### src/rtl/bus_slave_resp_pkg.sv
// Shared bus encodings and the slave responder state encoding.
// Imported by the bus slave responder and its wait-state counter.
package bus_slave_resp_pkg;

  localparam logic READ     = 1'b1;
  localparam logic WRITE    = 1'b0;
  localparam logic ENABLE_  = 1'b0;
  localparam logic DISABLE_ = 1'b1;

  localparam int unsigned WORD_ADDR_W = 30;
  localparam int unsigned WORD_DATA_W = 32;
  localparam int unsigned WAIT_CNT_W  = 4;

  typedef enum logic [1:0] {
    SLV_IDLE   = 2'd0,
    SLV_WAIT   = 2'd1,
    SLV_ACCESS = 2'd2,
    SLV_READY  = 2'd3
  } slv_state_e;

  function automatic logic is_request(logic cs_, logic as_);
    return (cs_ == ENABLE_) && (as_ == ENABLE_);
  endfunction

endpackage

### src/rtl/bus_slave_resp_if.sv
// Shared-bus slave slot signals: master drives the request, slave returns data and ready.
interface bus_slave_resp_if
  import bus_slave_resp_pkg::*;
#(
  parameter int unsigned ADDR_W = WORD_ADDR_W,
  parameter int unsigned DATA_W = WORD_DATA_W
);

  logic              s_cs_;
  logic              s_as_;
  logic              s_rw;
  logic [ADDR_W-1:0] s_addr;
  logic [DATA_W-1:0] s_wr_data;
  logic [DATA_W-1:0] s_rd_data;
  logic              s_rdy_;

  modport master (
    output s_cs_, s_as_, s_rw, s_addr, s_wr_data,
    input  s_rd_data, s_rdy_
  );

  modport slave (
    input  s_cs_, s_as_, s_rw, s_addr, s_wr_data,
    output s_rd_data, s_rdy_
  );

endinterface

### src/rtl/bus_wait_cnt.sv
// Loadable 4-bit down-counter; last flags a count of one so the owner can leave its wait state.
module bus_wait_cnt
  import bus_slave_resp_pkg::*;
(
  input  logic                  clk,
  input  logic                  reset,
  input  logic                  load,
  input  logic [WAIT_CNT_W-1:0] load_val,
  input  logic                  dec,
  output logic                  last
);

  logic [WAIT_CNT_W-1:0] cnt_q;

  always_ff @(posedge clk or negedge reset) begin
    if (!reset) begin
      cnt_q <= '0;
    end else if (load) begin
      cnt_q <= load_val;
    end else if (dec && (cnt_q != '0)) begin
      cnt_q <= cnt_q - 1'b1;
    end
  end

  assign last = (cnt_q == WAIT_CNT_W'(1));

endmodule

### src/rtl/bus_slave_resp.sv
// Shared-bus slave responder: latches a request, waits WAIT_CYCLES, does one local
// memory access and returns a one-cycle active-low ready with gated read data.
module bus_slave_resp
  import bus_slave_resp_pkg::*;
#(
  parameter int unsigned ADDR_W      = WORD_ADDR_W,
  parameter int unsigned DATA_W      = WORD_DATA_W,
  parameter int unsigned MEM_ADDR_W  = 10,
  parameter int unsigned WAIT_CYCLES = 0
) (
  input  logic                  clk,
  input  logic                  reset,
  bus_slave_resp_if.slave       bus,
  output logic [MEM_ADDR_W-1:0] mem_addr,
  output logic                  mem_en,
  output logic                  mem_we,
  output logic [DATA_W-1:0]     mem_wr_data,
  input  logic [DATA_W-1:0]     mem_rd_data
);

  if (WAIT_CYCLES > (1 << WAIT_CNT_W) - 1) begin : gen_bad_wait
    $error("bus_slave_resp: WAIT_CYCLES must be 0..15");
  end
  if (MEM_ADDR_W > ADDR_W) begin : gen_bad_addr
    $error("bus_slave_resp: MEM_ADDR_W must not exceed ADDR_W");
  end

  slv_state_e            state_q;
  logic [MEM_ADDR_W-1:0] addr_q;
  logic                  rw_q;
  logic [DATA_W-1:0]     data_q;
  logic                  en_q;
  logic                  we_q;
  logic                  rdy_q;

  logic request;
  logic cnt_load;
  logic cnt_last;

  assign request  = is_request(bus.s_cs_, bus.s_as_);
  assign cnt_load = (state_q == SLV_IDLE) && request && (WAIT_CYCLES != 0);

  bus_wait_cnt u_wait_cnt (
    .clk      (clk),
    .reset    (reset),
    .load     (cnt_load),
    .load_val (WAIT_CNT_W'(WAIT_CYCLES)),
    .dec      (state_q == SLV_WAIT),
    .last     (cnt_last)
  );

  // Strobes are registered alongside the state so they never glitch on transitions.
  always_ff @(posedge clk or negedge reset) begin
    if (!reset) begin
      state_q <= SLV_IDLE;
      addr_q  <= '0;
      rw_q    <= 1'b0;
      data_q  <= '0;
      en_q    <= 1'b0;
      we_q    <= 1'b0;
      rdy_q   <= DISABLE_;
    end else begin
      en_q  <= 1'b0;
      we_q  <= 1'b0;
      rdy_q <= DISABLE_;
      case (state_q)
        SLV_IDLE: begin
          if (request) begin
            addr_q <= bus.s_addr[MEM_ADDR_W-1:0];
            rw_q   <= bus.s_rw;
            data_q <= bus.s_wr_data;
            if (WAIT_CYCLES == 0) begin
              state_q <= SLV_ACCESS;
              en_q    <= 1'b1;
              we_q    <= (bus.s_rw == WRITE);
            end else begin
              state_q <= SLV_WAIT;
            end
          end
        end
        SLV_WAIT: begin
          if (cnt_last) begin
            state_q <= SLV_ACCESS;
            en_q    <= 1'b1;
            we_q    <= (rw_q == WRITE);
          end
        end
        SLV_ACCESS: begin
          state_q <= SLV_READY;
          rdy_q   <= ENABLE_;
        end
        SLV_READY: state_q <= SLV_IDLE;
        default:   state_q <= SLV_IDLE;
      endcase
    end
  end

  assign mem_addr    = addr_q;
  assign mem_wr_data = data_q;
  assign mem_en      = en_q;
  assign mem_we      = we_q;

  assign bus.s_rdy_ = rdy_q;
  // Zero outside a read ready so several slaves can be OR-merged on the bus.
  assign bus.s_rd_data = ((rdy_q == ENABLE_) && (rw_q == READ)) ? mem_rd_data : '0;

  if (ADDR_W > MEM_ADDR_W) begin : gen_unused_addr
    logic unused_addr;
    assign unused_addr = ^bus.s_addr[ADDR_W-1:MEM_ADDR_W];
  end

endmodule

### src/flat_wrapper.sv
// flat-port wrapper written by rule: the top's interface ports become plain ports
module bus_slave_resp_flat import bus_slave_resp_pkg::*;
#(
  parameter int unsigned ADDR_W      = WORD_ADDR_W,
  parameter int unsigned DATA_W      = WORD_DATA_W,
  parameter int unsigned MEM_ADDR_W  = 10,
  parameter int unsigned WAIT_CYCLES = 0
)
  (clk, reset, mem_addr, mem_en, mem_we, mem_wr_data, mem_rd_data, bus_s_cs_, bus_s_as_, bus_s_rw, bus_s_addr, bus_s_wr_data, bus_s_rd_data, bus_s_rdy_);
  bus_slave_resp_if #(.ADDR_W(ADDR_W), .DATA_W(DATA_W)) bus_i ();
  input  logic clk;
  input  logic reset;
  output logic [MEM_ADDR_W-1:0] mem_addr;
  output logic mem_en;
  output logic mem_we;
  output logic [DATA_W-1:0] mem_wr_data;
  input  logic [DATA_W-1:0] mem_rd_data;
  input wire logic [$bits(bus_i.s_cs_)-1:0] bus_s_cs_;
  input wire logic [$bits(bus_i.s_as_)-1:0] bus_s_as_;
  input wire logic [$bits(bus_i.s_rw)-1:0] bus_s_rw;
  input wire logic [$bits(bus_i.s_addr)-1:0] bus_s_addr;
  input wire logic [$bits(bus_i.s_wr_data)-1:0] bus_s_wr_data;
  output wire logic [$bits(bus_i.s_rd_data)-1:0] bus_s_rd_data;
  output wire logic [$bits(bus_i.s_rdy_)-1:0] bus_s_rdy_;
  assign bus_i.s_cs_ = bus_s_cs_;
  assign bus_i.s_as_ = bus_s_as_;
  assign bus_i.s_rw = bus_s_rw;
  assign bus_i.s_addr = bus_s_addr;
  assign bus_i.s_wr_data = bus_s_wr_data;
  assign bus_s_rd_data = bus_i.s_rd_data;
  assign bus_s_rdy_ = bus_i.s_rdy_;
  bus_slave_resp #(.ADDR_W(ADDR_W), .DATA_W(DATA_W), .MEM_ADDR_W(MEM_ADDR_W), .WAIT_CYCLES(WAIT_CYCLES)) u_core (.clk(clk), .reset(reset), .bus(bus_i), .mem_addr(mem_addr), .mem_en(mem_en), .mem_we(mem_we), .mem_wr_data(mem_wr_data), .mem_rd_data(mem_rd_data));
endmodule
### config.mk
export PLATFORM = asap7
export DESIGN_NAME = bus_slave_resp_flat
export DESIGN_NICKNAME = d
export VERILOG_FILES = /design/src/rtl/bus_slave_resp_pkg.sv /design/src/rtl/bus_slave_resp_if.sv /design/src/rtl/bus_wait_cnt.sv /design/src/rtl/bus_slave_resp.sv /design/src/flat_wrapper.sv
export SDC_FILE = /design/constraint.sdc
export NUM_CORES = 1
export LEC_CHECK = 0
export ABC_AREA = 1
export ABC_CLOCK_PERIOD_IN_PS = 260
export BUFFER_PORTS_ARGS = -buffer_cell BUFx2_ASAP7_75t_R
export CORE_MARGIN = 1
export CORE_UTILIZATION = 48
export CORNER = TC
export CTS_BUF_LIST = BUFx2_ASAP7_75t_R BUFx4_ASAP7_75t_R BUFx8_ASAP7_75t_R
export CTS_CLUSTER_SIZE = 20
export DETAILED_ROUTE_END_ITERATION = 10
export PLACE_DENSITY = 0.88
export SKIP_CTS_REPAIR_TIMING = 1
export SLEW_MARGIN = 20
export SYNTH_ARGS = -nofsm -noshare
export SYNTH_HDL_FRONTEND = slang
export SYNTH_SLANG_ARGS = --single-unit
### constraint.sdc
# times in ps, capacitances in fF
create_clock -name clk -period 260 [get_ports clk]
set_clock_uncertainty 20 [all_clocks]
set_input_delay 26 -clock clk [delete_from_list [all_inputs] [get_ports clk]]
set_output_delay 26 -clock clk [all_outputs]
set_load 2 [all_outputs]
### asap7_excerpts/config.mk
# Some lines of asap7/config.mk
# A value set with ?= is a default, which the design's own settings replace.
export DONT_USE_CELLS          = *x1p*_ASAP7* *xp*_ASAP7*
export DONT_USE_CELLS          += SDF* ICG*
export IO_PLACER_H             ?= M4
export IO_PLACER_V             ?= M5
export PLACE_DENSITY ?= 0.60
export MIN_ROUTING_LAYER       ?= M2
export MIN_CLK_ROUTING_LAYER   ?= M4
export MAX_ROUTING_LAYER       ?= M7
### asap7_excerpts/tech.lef
# Some lines of asap7/lef/asap7_tech_1x_201209.lef
LAYER M2
  TYPE ROUTING ;
  DIRECTION HORIZONTAL ;
  WIDTH 0.018 ;
  PITCH 0.045 0.036 ;
END M2
LAYER M3
  TYPE ROUTING ;
  DIRECTION VERTICAL ;
  PITCH 0.036 ;
  WIDTH 0.018 ;
END M3
LAYER M4
  TYPE ROUTING ;
  DIRECTION HORIZONTAL ;
  PITCH 0.048 ;
  WIDTH 0.024 ;
END M4
LAYER M5
  TYPE ROUTING ;
  DIRECTION VERTICAL ;
  PITCH 0.048 ;
  WIDTH 0.024 ;
END M5
LAYER M6
  TYPE ROUTING ;
  DIRECTION HORIZONTAL ;
  PITCH 0.064 ;
  WIDTH 0.032 ;
END M6
LAYER M7
  TYPE ROUTING ;
  DIRECTION VERTICAL ;
  PITCH 0.064 ;
  WIDTH 0.032 ;
  TYPE ROUTING ;
  DIRECTION VERTICAL ;
END M7
# Some lines of asap7/lef/asap7sc7p5t_28_R_1x_220121a.lef
SITE asap7sc7p5t
  CLASS CORE ;
  SIZE 0.054 BY 0.270 ;
END asap7sc7p5t
### asap7_excerpts/setRC.tcl
# Some lines of asap7/setRC.tcl
# kohm/um and fF/um, for estimates until the routed wires are extracted.
set_layer_rc -layer M2 -resistance 4.62311E-02 -capacitance 1.84542E-01
set_layer_rc -layer M3 -resistance 3.63251E-02 -capacitance 1.53955E-01
set_layer_rc -layer M4 -resistance 2.03083E-02 -capacitance 1.89434E-01
set_layer_rc -layer M5 -resistance 1.93005E-02 -capacitance 1.71593E-01
set_layer_rc -layer M6 -resistance 1.18619E-02 -capacitance 1.76146E-01
set_layer_rc -layer M7 -resistance 1.25311E-02 -capacitance 1.47030E-01
set_wire_rc -signal -resistance 3.23151E-02 -capacitance 1.73323E-01
set_wire_rc -clock -resistance 5.13971E-02 -capacitance 1.44549E-01
### asap7_excerpts/cells.lib
/* Excerpt of the cell library that the flow read, with its values unchanged. Cells: for some kinds
   of gate, the type with the most instances after synthesis (run 1). Some cells of the worst setup
   path after synthesis (run 1) are included. Some of that path's arcs have their delay table, with
   only the index points near the path's slews and loads. All files have the units and conditions of
   the first. Other cells, attributes and tables are omitted. */
/* asap7/lib/NLDM/asap7sc7p5t_INVBUF_RVT_TT_nldm_220122.lib.gz */
library (asap7sc7p5t_INVBUF_RVT_TT_nldm_211120) {
  delay_model : table_lookup;
  capacitive_load_unit (1,ff);
  leakage_power_unit : "1pW";
  time_unit : "1ps";
  voltage_unit : "1V";
  input_threshold_pct_fall : 50;
  input_threshold_pct_rise : 50;
  nom_temperature : 25;
  nom_voltage : 0.7;
  output_threshold_pct_fall : 50;
  output_threshold_pct_rise : 50;
  slew_lower_threshold_pct_fall : 10;
  slew_lower_threshold_pct_rise : 10;
  slew_upper_threshold_pct_fall : 90;
  slew_upper_threshold_pct_rise : 90;
  operating_conditions (PVT_0P7V_25C) {
    process : 1;
    temperature : 25;
    voltage : 0.7;
  }
  lu_table_template (delay_template_7x7_x1) {
    variable_1 : input_net_transition;
    variable_2 : total_output_net_capacitance;
  }
  cell (BUFx4f_ASAP7_75t_R) {
    area : 0.11664;
    pin (Y) {
      direction : output;
      function : "A";
      timing () {
        related_pin : "A";
        timing_sense : positive_unate;
        timing_type : combinational;
        cell_rise (delay_template_7x7_x1) {
          index_1 ("20, 40");
          index_2 ("5.76, 11.52");
          values ( \
            "24.7324, 30.7449", \
            "29.9432, 36.0322" \
          );
        }
      }
    }
    pin (A) {
      direction : input;
      capacitance : 1.00419;
    }
  }
  cell (INVx1_ASAP7_75t_R) {
    area : 0.04374;
    leakage_power () {
      value : 51.1588;
    }
    pin (Y) {
      direction : output;
      function : "!A";
    }
    pin (A) {
      direction : input;
      capacitance : 0.619928;
    }
  }
}
/* asap7/lib/NLDM/asap7sc7p5t_OA_RVT_TT_nldm_211120.lib.gz */
library (asap7sc7p5t_OA_RVT_TT_nldm_211120) {
  cell (OAI21x1_ASAP7_75t_R) {
    area : 0.11664;
    leakage_power () {
      value : 140.085;
    }
    pin (Y) {
      direction : output;
      function : "(!A1 * !A2) + (!B)";
    }
    pin (A1) {
      direction : input;
      capacitance : 1.1124;
    }
    pin (A2) {
      direction : input;
      capacitance : 0.952497;
    }
    pin (B) {
      direction : input;
      capacitance : 1.25069;
    }
  }
}
/* asap7/lib/NLDM/asap7sc7p5t_SEQ_RVT_TT_nldm_220123.lib */
library (asap7sc7p5t_SEQ_RVT_TT_nldm_220123) {
  lu_table_template (delay_template_7x7) {
    variable_1 : input_net_transition;
    variable_2 : total_output_net_capacitance;
  }
  cell (DFFASRHQNx1_ASAP7_75t_R) {
    area : 0.37908;
    leakage_power () {
      value : 288.555;
    }
    pin (QN) {
      direction : output;
      function : "IQN";
      timing () {
        related_pin : "CLK";
        timing_sense : non_unate;
        timing_type : rising_edge;
        cell_fall (delay_template_7x7) {
          index_1 ("5, 10");
          index_2 ("2.88, 5.76, 11.52");
          values ( \
            "67.2161, 80.6453, 102.26", \
            "68.9454, 82.3745, 103.994" \
          );
        }
      }
    }
    pin (CLK) {
      direction : input;
      capacitance : 0.462899;
    }
    pin (D) {
      direction : input;
      capacitance : 0.561679;
    }
    pin (RESETN) {
      direction : input;
      capacitance : 0.73979;
    }
    pin (SETN) {
      direction : input;
      capacitance : 1.07945;
    }
    ff (IQN,IQNN) {
      clear : "!SETN";
      clocked_on : "CLK";
      next_state : "!D";
      preset : "!RESETN";
    }
  }
}
/* asap7/lib/NLDM/asap7sc7p5t_SIMPLE_RVT_TT_nldm_211120.lib.gz */
library (asap7sc7p5t_SIMPLE_RVT_TT_nldm_211120) {
  lu_table_template (delay_template_7x7_x1) {
    variable_1 : input_net_transition;
    variable_2 : total_output_net_capacitance;
  }
  cell (AND2x4_ASAP7_75t_R) {
    area : 0.1458;
    pin (Y) {
      direction : output;
      function : "(A * B)";
      timing () {
        related_pin : "B";
        timing_sense : positive_unate;
        timing_type : combinational;
        cell_fall (delay_template_7x7_x1) {
          index_1 ("40, 80");
          index_2 ("2.88, 5.76");
          values ( \
            "29.9107, 33.0329", \
            "38.7101, 42.114" \
          );
        }
      }
    }
    pin (A) {
      direction : input;
      capacitance : 1.02282;
    }
    pin (B) {
      direction : input;
      capacitance : 0.986417;
    }
  }
  cell (AND3x1_ASAP7_75t_R) {
    area : 0.08748;
    leakage_power () {
      value : 100.76;
    }
    pin (Y) {
      direction : output;
      function : "(A * B * C)";
    }
    pin (A) {
      direction : input;
      capacitance : 0.589755;
    }
    pin (B) {
      direction : input;
      capacitance : 0.553015;
    }
    pin (C) {
      direction : input;
      capacitance : 0.55229;
    }
  }
  cell (NAND2x1_ASAP7_75t_R) {
    area : 0.08748;
    leakage_power () {
      value : 91.2355;
    }
    pin (Y) {
      direction : output;
      function : "(!A) + (!B)";
    }
    pin (A) {
      direction : input;
      capacitance : 0.990183;
    }
    pin (B) {
      direction : input;
      capacitance : 0.990331;
    }
  }
  cell (NAND2x2_ASAP7_75t_R) {
    area : 0.1458;
    pin (Y) {
      direction : output;
      function : "(!A) + (!B)";
      timing () {
        related_pin : "B";
        timing_sense : negative_unate;
        timing_type : combinational;
        cell_rise (delay_template_7x7_x1) {
          index_1 ("10, 20");
          index_2 ("5.76, 11.52");
          values ( \
            "19.2224, 30.8196", \
            "22.8014, 34.3481" \
          );
        }
      }
    }
    pin (A) {
      direction : input;
      capacitance : 1.92205;
    }
    pin (B) {
      direction : input;
      capacitance : 2.03952;
    }
  }
}
After elaboration in Yosys (flattened, before gate mapping)
Index checks and enable logic that the tools add are counted.
{"block": "word_totals", "elab_cells": 38, "input_bits": 99, "register_bits": 52, "output_inout_bits": 77}
{"block": "op_classes", "eq_ne": 6, "mux": 11, "reduce_logical": 7, "bitwise_logic": 5, "addsub": 1}
{"op": "2-to-1 mux 32 bit", "n": 1}
{"op": "case mux 2 bit (4 select lines)", "n": 1}
{"op": "2-to-1 mux 1 bit", "n": 5}
{"op": "NOT 1 bit", "n": 5}
{"op": "equality test 2 bit, second input constant", "n": 2}
{"op": "equality test 4 x 1 -> 1 bit, second input constant", "n": 1}
{"op": "2-to-1 mux 2 bit", "n": 2}
{"op": "!= test 2 x 1 -> 1 bit, second input constant", "n": 2}
{"op": "case mux 1 bit (2 select lines)", "n": 2}
{"op": "AND reduction 2 bit", "n": 2}
{"op": "nonzero test 4 bit", "n": 1}
{"op": "subtractor 4 x 1 -> 4 bit, second input constant", "n": 1}
{"op": "logical AND 1 bit", "n": 3}
{"op": "equality test 2 x 1 -> 1 bit, second input constant", "n": 1}
{"op": "logical NOT 2 bit", "n": 1}

Logic depth before layout (Yosys ltp)
Gate-level depths: netlist (run 1).
{"block": "depth", "word_depth": 4, "depth_mapped": 5, "mapped_depth_nobuf": 4}

Hierarchy
From an unflattened synthesis (run 1), not the netlist that was laid out.
{"block": "hier_totals", "cells_unflattened": 335, "area_unflattened_um2": 52.094}
{"mod": "bus_slave_resp", "cells_per_inst": 298, "seq_area_each_um2": 18.196, "area_each_um2": 47.166, "n_inst": 1}
{"mod": "bus_wait_cnt", "cells_per_inst": 37, "seq_area_each_um2": 1.516, "area_each_um2": 4.928, "n_inst": 1}

Worst setup path after synthesis (run 1)
No wires, ideal clock.
{"block": "synth_path", "path_kind": "register -> register", "start": "register u_core.state_q[0]", "end": "register u_core.addr_q[9] (netlist: u_core.mem_addr[9])", "setup_slack_ps": 34.4, "t_arrival_ps": 183.4, "period_less_slack_ps": 225.6, "n_path_buf": 1, "path_stages_with_launch": 6, "required_time_ps": 217.8, "setup_ps": 22.2, "path_cell_list": "DFFASRHQNx1 AND2x4 NAND2x2 BUFx4f NAND2x1 OAI21x1"}
{"block": "synth_via", "elab_chain_len": 2}
{"element": "from (decl)", "line_no": "bus_slave_resp.sv:28", "rtl": "slv_state_e state_q;"}
{"element": "from (signal assigned)", "line_no": "bus_slave_resp.sv:55", "rtl": "state_q <= SLV_IDLE;"}
{"element": "from (signal assigned)", "line_no": "bus_slave_resp.sv:73", "rtl": "state_q <= SLV_ACCESS;"}
{"element": "from (signal assigned)", "line_no": "bus_slave_resp.sv:77", "rtl": "state_q <= SLV_WAIT;"}
{"element": "logical NOT 2 bit"}
{"element": "AND reduction 2 bit (no source line)"}
{"element": "to (signal assigned)", "line_no": "bus_slave_resp.sv:69", "rtl": "addr_q <= bus.s_addr[MEM_ADDR_W-1:0];"}
{"element": "to (decl)", "line_no": "bus_slave_resp.sv:29", "rtl": "logic [MEM_ADDR_W-1:0] addr_q;"}
Every way passes these cells.
A chain may end at the register's enable or synchronous reset.

Worst setup path in the final report (run 1)
{"block": "layout_path", "start": "register u_core.rw_q", "end": "output port bus_s_rd_data[10]"}
{"block": "layout_via", "elab_chain_len": 2}
{"element": "from (decl)", "line_no": "bus_slave_resp.sv:30", "rtl": "logic rw_q;"}
{"element": "from (signal assigned)", "line_no": "bus_slave_resp.sv:70", "rtl": "rw_q <= bus.s_rw;"}
{"element": "logical AND 1 bit", "line_no": "bus_slave_resp.sv:105", "rtl": "assign bus.s_rd_data = ((rdy_q == ENABLE_) && (rw_q == READ)) ? mem_rd_data : '0;"}
{"element": "2-to-1 mux 32 bit", "line_no": "bus_slave_resp.sv:105"}
{"element": "to (decl)", "line_no": "flat_wrapper.sv:23", "rtl": "output wire logic [$bits(bus_i.s_rd_data)-1:0] bus_s_rd_data;"}
Every way passes these cells.

The excerpt's cells in the synthesized netlist (run 1)
{"cell": "INVx1", "n": 94, "total_area_um2": 4.112}
{"cell": "DFFASRHQNx1", "n": 52, "total_area_um2": 19.712}
{"cell": "NAND2x1", "n": 50, "total_area_um2": 4.374}
{"cell": "OAI21x1", "n": 47, "total_area_um2": 5.482}
{"cell": "AND3x1", "n": 32, "total_area_um2": 2.799}
{"cell": "BUFx4f", "n": 4, "total_area_um2": 0.467}
{"cell": "AND2x4", "n": 1, "total_area_um2": 0.146}
{"cell": "NAND2x2", "n": 1, "total_area_um2": 0.146}
{"cell": "types not in the excerpt (11)", "n": 27, "total_area_um2": 3.558}
{"cell": "all cells", "n": 308, "total_area_um2": 40.795}

Cell delays on the worst setup path before layout (run 1)
No wires, ideal clock.
{"block": "synth_launch", "path_kind": "register -> register", "launch_clock_arrival_ps": 0.0}
{"cell": "DFFASRHQNx1", "pins": "CLK -> QN", "edge_in_out": "rise -> fall", "in_slew_ps": 0.0, "fanout": 5, "output_load_fF": 4.81, "cell_delay_ps": 74.5, "out_arrival_ps": 74.5}
{"cell": "AND2x4", "pins": "B -> Y", "edge_in_out": "fall -> fall", "in_slew_ps": 50.4, "fanout": 2, "output_load_fF": 3.33, "cell_delay_ps": 32.7, "out_arrival_ps": 107.2}
{"cell": "NAND2x2", "pins": "B -> Y", "edge_in_out": "fall -> rise", "in_slew_ps": 11.8, "fanout": 5, "output_load_fF": 6.36, "cell_delay_ps": 21.1, "out_arrival_ps": 128.3}
{"cell": "BUFx4f", "pins": "A -> Y", "edge_in_out": "rise -> rise", "in_slew_ps": 35.6, "fanout": 10, "output_load_fF": 9.89, "cell_delay_ps": 33.1, "out_arrival_ps": 161.4}
{"cell": "NAND2x1", "pins": "B -> Y", "edge_in_out": "rise -> fall", "in_slew_ps": 26.1, "fanout": 1, "output_load_fF": 1.25, "cell_delay_ps": 13.4, "out_arrival_ps": 174.8}
{"cell": "OAI21x1", "pins": "B -> Y", "edge_in_out": "fall -> rise", "in_slew_ps": 15.5, "fanout": 1, "output_load_fF": 0.56, "cell_delay_ps": 8.5, "out_arrival_ps": 183.4}
{"block": "synth_path_end", "t_arrival_ps": 183.4, "required_time_ps": 217.8, "setup_slack_ps": 34.4}

==> results.json, run 1 <==
{
  "outcome": "finished, violations left",
  "violations": "negative hold slack, negative setup slack",
  "overflow": 0,
  "critical-path-top-delay-family": "flip-flops",
  "cellLeakagePower_nw": 49.02,
  "die_y_um": 11.22,
  "cts_tree": "done",
  "m3_length_um": 598,
  "crit_path_max_fanout": 32,
  "antenna_cells": 0,
  "synth_flop_cell": "DFFASRHQNx1",
  "ir_drop_uv": 5932,
  "place_ws_ps": 22.55,
  "syn_to_final_growth_pct": 60.01,
  "final_core_util_pct": 79.80,
  "required_ps": 214,
  "yosysMostFrequentCell": "INVx1",
  "cts_max_level": 2,
  "drt-m2-wl_um": 341,
  "firstDrtPassIters": 3,
  "drt-vias-per-instance": 5.477,
  "clk_pin_slew_ps": 48,
  "clock_latency_ps": 58,
  "worst_pin_slew_ps": 59.79,
  "grt_pass1_vias": 3225,
  "routabilityCongestion": 0.5500,
  "wl_m4_um": 158,
  "cts-root-buf": "BUFx2",
  "netlist_instances": 308,
  "grt_pass1_wl_um": 1407,
  "p_seq_share_pct": 33.1,
  "num_vias": 3845,
  "r2r_start": "u_core.state_q[1]",
  "initial_core_util_pct": 49.88,
  "critical_path_class": "register to output pin",
  "fin_crit_ps": 274.4,
  "hold_slack_ps": -43.92,
  "synth_seq_cells": 52,
  "dpl.hpwl_um": 747.4,
  "final_area_um2": 65.27,
  "ys_warn_count": 1,
  "drive_gt1_share_pct": 47.48,
  "syn_area_per_cell_um2": 0.1325,
  "ios": 176,
  "crit_start": "u_core.rw_q",
  "yosysSeqAreaShare_pct": 48.32,
  "fin_ws_ps": -14.40,
  "final-setup-viol-count": 32,
  "placed_area_um2": 55.26,
  "slowest_stage": "DFFASRHQNx1",
  "maxSlewViolCount": 0,
  "rsz0062_at_grt": "true",
  "yosysUniqueCellTypes": 19,
  "drv_cap": 0,
  "io_buffers": 155,
  "comb_power_share_pct": 57.3,
  "synth_top_area_share_pct": 48.32,
  "finalPower_mw": 1.197,
  "slowest_delay_ps": 74,
  "track_usage_pct": 8.576,
  "fin_crit_sh_pct": 105.5,
  "grt_max_degree": 34,
  "worst_setup_path_start_kind": "register",
  "die_width_um": 11.22,
  "highest_layer": "M5",
  "cp_data_arrival_time_ps": 228,
  "rows": 33,
  "hp-class": "primary input to register",
  "endpoint_kind": "output pin",
  "cts_buffer_depth": 2,
  "power.internal_uw": 690.2,
  "drt_iter0_markers": 34,
  "synthArstFlopShare_pct": 100.0,
  "yosys-top-cells-count": "INVx1 (94), DFFASRHQNx1 (52), NAND2x1 (50), OAI21x1 (47), AND3x1 (32)",
  "power.switching_uw": 506.6,
  "cts_buffers": 5,
  "wl_um": 1146,
  "power.density_mw_per_mm2": 18330,
  "switching_share_pct": 42.33,
  "drcViolationCount": 0,
  "dieArea_um2": 125.8,
  "wl_per_cell_um": 1.632,
  "core_area_um2": 81.79,
  "relSlewSlack_pct": 81.31,
  "hold_viol_final": 7,
  "crit_chain": "INVx2, BUFx12f, AND3x1, BUFx3",
  "dp.cells": 575,
  "syn_area_um2": 40.80,
  "setup_tns_ps": -380.4,
  "hp-start": "bus_s_wr_data[30]",
  "fmax_mhz": 3644,
  "nNetsFinal": 734,
  "ant_nets": 0,
  "cts_sinks": 52,
  "yosys.area.top_type": "DFFASRHQNx1",
  "crit_buf_inv": 3,
  "pwr-share-clk_pct": 9.6,
  "synthTopCellsByArea": "DFFASRHQNx1 (48%), OAI21x1 (13%), NAND2x1 (11%), INVx1 (10%), AND3x1 (6.9%)",
  "fin_cells": 702
}
power groups by stage:
stage / sequential [mW] / combinational, mW / clock (mW)
2_1_floorplan: 0.402 / 0.446 / 0
3_5_place_dp: 0.403 / 0.626 / 0
5_1_grt: 0.401 / 0.718 / 0.119
6_report: 0.396 / 0.686 / 0.114
4_1_cts: 0.394 / 0.629 / 0.113
3_3_place_gp: 0.400 / 0.616 / 0
area by class of cell:
type / instances / area, um2
timing repair buffer: 284 / 21.83
tie: 52 / 2.274
multi-input combinational: 146 / 14.71
clock inverter: 1 / 0.08748
tap: 66 / 1.925
fill: 372 / 16.52
clock buffer: 7 / 0.6124
sequential: 52 / 19.71
inverter: 94 / 4.126
worst paths after layout:
kind                                               to  slack [ps]  depth (start not counted)
setup / recovery                    bus_s_rd_data[10]         -14                          4
hold / removal                 u_core.mem_wr_data[30]         -44                          3
setup reg to reg                u_core.mem_wr_data[9]          15                          5
hold reg to reg            u_core.u_wait_cnt.cnt_q[2]          43                          1
max in group asynchronous           u_core.bus.s_rdy_         164                          5
min in group asynchronous  u_core.u_wait_cnt.cnt_q[0]           4                          5
placed cells by master, fill, tap and decap left out, drive strengths merged:
| cell type | count |
|---|---|
| BUF | 291 |
| DFFASRHQN | 52 |
| AO21 | 1 |
| XNOR2 | 1 |
| NAND3 | 3 |
| TIEHI | 52 |
| NOR2 | 4 |
| INV | 95 |
| AND2 | 5 |
| AOI21 | 1 |
| OAI21 | 47 |
| NAND2 | 51 |
| AND3 | 32 |
| XOR2 | 1 |
tightest hold or removal path, delay by kind of cell:
| family | cells | cell delay (ps) |
|---|---|---|
| compound gates | 1 | 8 |
| buf+inv | 2 | 24 |
logic make-up after synthesis:
group | Yosys count | synth area share, %
xor+xnor | 2 | 0.7863
other cells | 1 | 0.1072
compound gates | 49 | 13.94
flops | 52 | 48.32
buf+inv | 109 | 15.51
simple gates | 95 | 21.34
layer usage:
layer,global-route usage [%],vias to the layer above
M7,0,-
M6,0,0
M5,2.748,0
M4,4.648,57
M3,17.53,295
M2,17.14,1994
M1,-,1499
state kept, by name, summed over array words and instances, names as in the netlist:
signal                   count
u_core.bus.s_rdy_            1
u_core.mem_addr             10
u_core.mem_en                1
u_core.mem_we                1
u_core.mem_wr_data          32
u_core.rw_q                  1
u_core.state_q               2
u_core.u_wait_cnt.cnt_q      4
Note: power is estimated with default switching activity, not from simulation.
==> inputs of run 2 (changes only) <==
Settings changed: SKIP_CTS_REPAIR_TIMING 1 to not set.
==> results.json, run 2 (synthesis gave the netlist of run 1 again) <==
{
  "crit_chain": "INVx2, BUFx6f, AND3x1, BUFx3",
  "nNetsFinal": 755,
  "syn_to_final_growth_pct": 63.72,
  "final_core_util_pct": 81.66,
  "rsz0062_at_grt": "true",
  "fin_crit_sh_pct": 104.0,
  "num_vias": 3917,
  "dp.cells": 575,
  "wl_per_cell_um": 1.617,
  "overflow": 0,
  "ios": 176,
  "finalPower_mw": 1.212,
  "clock_latency_ps": 59,
  "die_width_um": 11.22,
  "drive_gt1_share_pct": 49.16,
  "worst_pin_slew_ps": 63.38,
  "drv_cap": 0,
  "drt_iter0_markers": 40,
  "r2r_setup_slack_ps": 16,
  "crit_buf_inv": 3,
  "layout_common_cells": "BUFx2 (265), INVx1 (93), DFFASRHQNx1 (52), TIEHIx1 (52), NAND2x1 (50)",
  "final_area_um2": 66.79,
  "firstDrtPassIters": 3,
  "critical-path-top-delay-family": "flip-flops",
  "fmax_mhz": 3697,
  "hp-start": "bus_s_wr_data[9]",
  "initial_core_util_pct": 49.88,
  "power.density_mw_per_mm2": 18140,
  "cts_buffers": 5,
  "reg2reg_to": "u_core.mem_wr_data[29]",
  "final-setup-viol-count": 32,
  "fin_crit_ps": 270.5,
  "rows": 33,
  "required_ps": 214,
  "hp-class": "primary input to register",
  "grt_max_degree": 34,
  "crit_start": "u_core.rw_q",
  "ir_drop_uv": 6680,
  "routabilityCongestion": 0.5500,
  "worst_setup_path_start_kind": "register",
  "largest_reg_flops": 32,
  "cp_data_arrival_time_ps": 225,
  "violations": "negative setup slack",
  "hold_viol_final": 0,
  "die_y_um": 11.22,
  "io_buffers": 155,
  "cp.depth": 4,
  "slowest_stage": "DFFASRHQNx1",
  "drt-m2-wl_um": 356,
  "clk_pin_slew_ps": 49,
  "fin_cells": 723,
  "dieArea_um2": 125.8,
  "maxSlewViolCount": 0,
  "outcome": "finished, violations left",
  "wl_m4_um": 152,
  "dpl.hpwl_um": 747.4,
  "m3_length_um": 606,
  "cts_max_level": 2,
  "grt_pass1_vias": 3858,
  "cts_sinks": 52,
  "ant_nets": 0,
  "cellLeakagePower_nw": 50.50,
  "relSlewSlack_pct": 80.19,
  "endpoint_kind": "output pin",
  "layout_commonest_cell": "BUFx2",
  "core_area_um2": 81.79,
  "wl_um": 1169,
  "ff2ff_path_depth": 5,
  "cts_buffer_depth": 2,
  "track_usage_pct": 11.20,
  "cts-root-buf": "BUFx2",
  "setup_tns_ps": -255.3,
  "placed_area_um2": 55.26,
  "drcViolationCount": 0,
  "cp-endpoint": "bus_s_rd_data[10]",
  "slowest_delay_ps": 72,
  "antenna_cells": 0,
  "r2r_start": "u_core.state_q[1]",
  "grt_pass1_wl_um": 1802,
  "crit_path_max_fanout": 16,
  "critical_path_class": "register to output pin",
  "fin_ws_ps": -10.51,
  "drt-vias-per-instance": 5.418,
  "cts_tree": "done"
}
[run 2: cell types whose count changed in the layout (fill, tap and decap cells not counted), sizes merged]
cell / delta
BUF: +21
[run 2: report_power, final]
part | leakage, nW | switching [mW] | internal (mW)
sequential | 8.69 | 0.0360 | 0.359
clock | 0.750 | 0.0754 | 0.0382
combinational | 41.1 | 0.400 | 0.303
[run 2: worst register-to-register path, stage delays in order (launching register included)]
cell	delay, ps
DFFASRHQNx1	78
AND2x4	32
NAND2x2	22
BUFx10	40
NAND2x1	23
OAI21x1	12
[run 2: worst min path at each step]
stage / to / slack (ps) / cells past startpoint
6_report: u_core.mem_wr_data[9] / 3 / 6
3_5_place_dp: u_core.mem_wr_data[11] / 12 / 1
4_1_cts: u_core.mem_wr_data[21] / -41 / 3
2_1_floorplan: u_core.bus.s_rdy_ / -21 / 0
5_1_grt: u_core.mem_wr_data[9] / 3 / 6
3_3_place_gp: u_core.mem_wr_data[11] / 12 / 1
[run 2: final cells by class]
type | count | area [um2]
repair buffers | 305 | 23.34
clock buffers | 7 | 0.6124
inverters | 94 | 4.126
clock inverters | 1 | 0.08748
multi-input cells | 146 | 14.71
flip-flops and latches | 52 | 19.71
tie cells | 52 | 2.274
fillers | 342 | 15.00
well taps | 66 | 1.925
[run 2: stage by stage]
step	hold WS [ps]	setup slack [ps]
2_1_floorplan	-20.67	34.42
5_1_grt	3.150	-18.26
3_5_place_dp	12.38	22.55
4_1_cts	-40.96	-11.17
3_3_place_gp	11.94	25.42
6_report	3.143	-10.51
[run 2: what timing repair did]
action,in CTS,in global routing
endpoints found under the setup margin,32,33
cloned,1,0
hold endpoints to repair,97,7
setup buffers,2,1
gates resized for setup,36,1
hold buffers,118,18
[run 2: per-layer routing]
metal	share of wire, %	vias to the layer above	global-route usage [%]
M1	-	1541	-
M2	30	2011	21.74
M3	52	307	25.50
M4	13	58	3.970
M5	4.6	0	2.949
M6	0	0	0
M7	0	-	0
==> inputs of run 3 (changes only) <==
Settings changed: CELL_PAD_IN_SITES_DETAIL_PLACEMENT set to 1, CELL_PAD_IN_SITES_GLOBAL_PLACEMENT set to 2, CORE_ASPECT_RATIO set to 1.1, CORE_UTILIZATION 48 to 28, SKIP_LAST_GASP set to 1.
==> results.json, run 3 (synthesis gave the netlist of run 1 again) <==
{
  "outcome": "finished, violations left",
  "violations": "negative hold slack, negative setup slack",
  "cp_data_arrival_time_ps": 223,
  "layout_commonest_cell": "BUFx2",
  "cts_max_level": 2,
  "cts_sinks": 52,
  "layout_common_cells": "BUFx2 (292), INVx1 (93), DFFASRHQNx1 (52), TIEHIx1 (52), NAND2x1 (50)",
  "cts-root-buf": "BUFx4",
  "crit_path_max_fanout": 12,
  "num_vias": 3844,
  "r2r_setup_slack_ps": 11,
  "globalRoute.busiestLayer": "M3",
  "endpoint_kind": "output pin",
  "final_core_util_pct": 47.20,
  "grt_max_degree": 34,
  "die_y_um": 14.66,
  "worstHoldPathCells": 4,
  "io_buffers": 155,
  "hold_slack_ps": -0.5582,
  "dpl.hpwl_um": 794.9,
  "antenna_cells": 0,
  "r2r_start": "u_core.state_q[1]",
  "hold_viol_final": 1,
  "largest_reg_flops": 32,
  "m2_usage_pct": 13.41,
  "place_ws_ps": 10.42,
  "nNetsFinal": 756,
  "grt_util_m4_pct": 3.010,
  "drt_iter0_markers": 31,
  "drcViolationCount": 0,
  "ios": 176,
  "fin_crit_ps": 269.3,
  "hp-class": "primary input to register",
  "drv_cap": 0,
  "relSlewSlack_pct": 79.53,
  "critical_path_class": "register to output pin",
  "syn_to_final_growth_pct": 64.51,
  "firstDrtPassIters": 2,
  "ff2ff_path_depth": 5,
  "initial_core_util_pct": 28.69,
  "clk_pin_slew_ps": 28,
  "core_area_um2": 142.2,
  "die_width_um": 13.51,
  "fmax_mhz": 3713,
  "ir_drop_uv": 3406,
  "track_usage_pct": 7.447,
  "drive_gt1_share_pct": 49.16,
  "wl_um": 1197,
  "grt_pass1_wl_um": 1882,
  "wl_per_cell_um": 1.598,
  "maxSlewViolCount": 0,
  "grtUsagem3_pct": 16.43,
  "cts_tree": "done",
  "required_ps": 214,
  "power.density_mw_per_mm2": 17850,
  "crit_start": "u_core.rw_q",
  "cts_buffers": 5,
  "final-setup-viol-count": 32,
  "rows": 46,
  "ant_nets": 0,
  "worst_setup_path_start_kind": "register",
  "hp-start": "bus_s_cs_",
  "drt-vias-per-instance": 5.132,
  "cellLeakagePower_nw": 48.71,
  "routabilityCongestion": 0.5366,
  "worstHoldEndpoint": "u_core.mem_wr_data[29]",
  "clock_latency_ps": 58,
  "finalPower_mw": 1.198,
  "worst_pin_slew_ps": 65.51,
  "grt_pass1_vias": 4002,
  "dieArea_um2": 198.0,
  "fin_crit_sh_pct": 103.6,
  "overflow": 0,
  "rsz0062_at_grt": "true",
  "reg2reg_to": "u_core.mem_wr_data[26]",
  "cts_buffer_depth": 2,
  "fin_ws_ps": -9.314
}
-- run 3: changes by cell type in the layout (fill, tap and decap cells not counted), sizes merged --
| cell | before | now |
|---|---|---|
| BUF | 312 | 311 |
| INV | 95 | 96 |
-- run 3: per-layer routing --
layer  share of wire [%]  routed length (um)
M7                     0                   0
M6                     0                   0
M5                   7.2                  86
M4                   8.6                 103
M3                    52                 623
M2                    32                 384
-- run 3: stage by stage --
step | TNS [ps] | instances | cell area (um2) | hold slack [ps]
floorplan | 0 | 359 | 43.03 | -20.67
global placement | 0 | 602 | 55.93 | 17.71
detailed placement | 0 | 602 | 55.93 | 18.21
CTS | -199.0 | 736 | 66.11 | -37.84
global route | -409.6 | 749 | 67.11 | 0.5055
finish | -194.1 | 749 | 67.11 | -0.5582
-- run 3: final cells by class --
class / instances / area (um2)
clock inverter: 2 / 0.1458
timing repair buffer: 306 / 22.95
clock buffer: 5 / 0.5103
sequential: 52 / 19.71
multi-input combinational: 146 / 14.71
inverter: 94 / 4.126
tie: 52 / 2.274
fill: 1067 / 75.07
tap: 92 / 2.683
-- run 3: worst max path at each step --
stage                                   endpoint  depth (start not counted)
after CTS                      bus_s_rd_data[23]                          4
after global routing           bus_s_rd_data[27]                          4
after floorplan               u_core.mem_addr[9]                          5
final                          bus_s_rd_data[27]                          4
after global placement        u_core.mem_addr[5]                          5
after detailed placement  u_core.mem_wr_data[26]                          5
-- run 3: timing repair --
item,4_1_cts,5_1_grt
setup buffers,2,0
hold buffers,124,13
gates resized for setup,9,1
endpoints found under the setup margin,32,33
hold endpoints to repair,59,6
cloned,1,0
-- run 3: critical path, cell delays in order (launching register included) --
cell	delay (ps)
DFFASRHQNx1	69
INVx2	20
BUFx6f	25
AND3x1	26
BUFx2	22
-- run 3: where the power goes --
group | internal [mW] | switching, mW | total [mW]
combinational | 0.296 | 0.394 | 0.689
clock | 0.0382 | 0.0761 | 0.114
sequential | 0.361 | 0.0334 | 0.394
total | 0.694 | 0.503 | 1.20
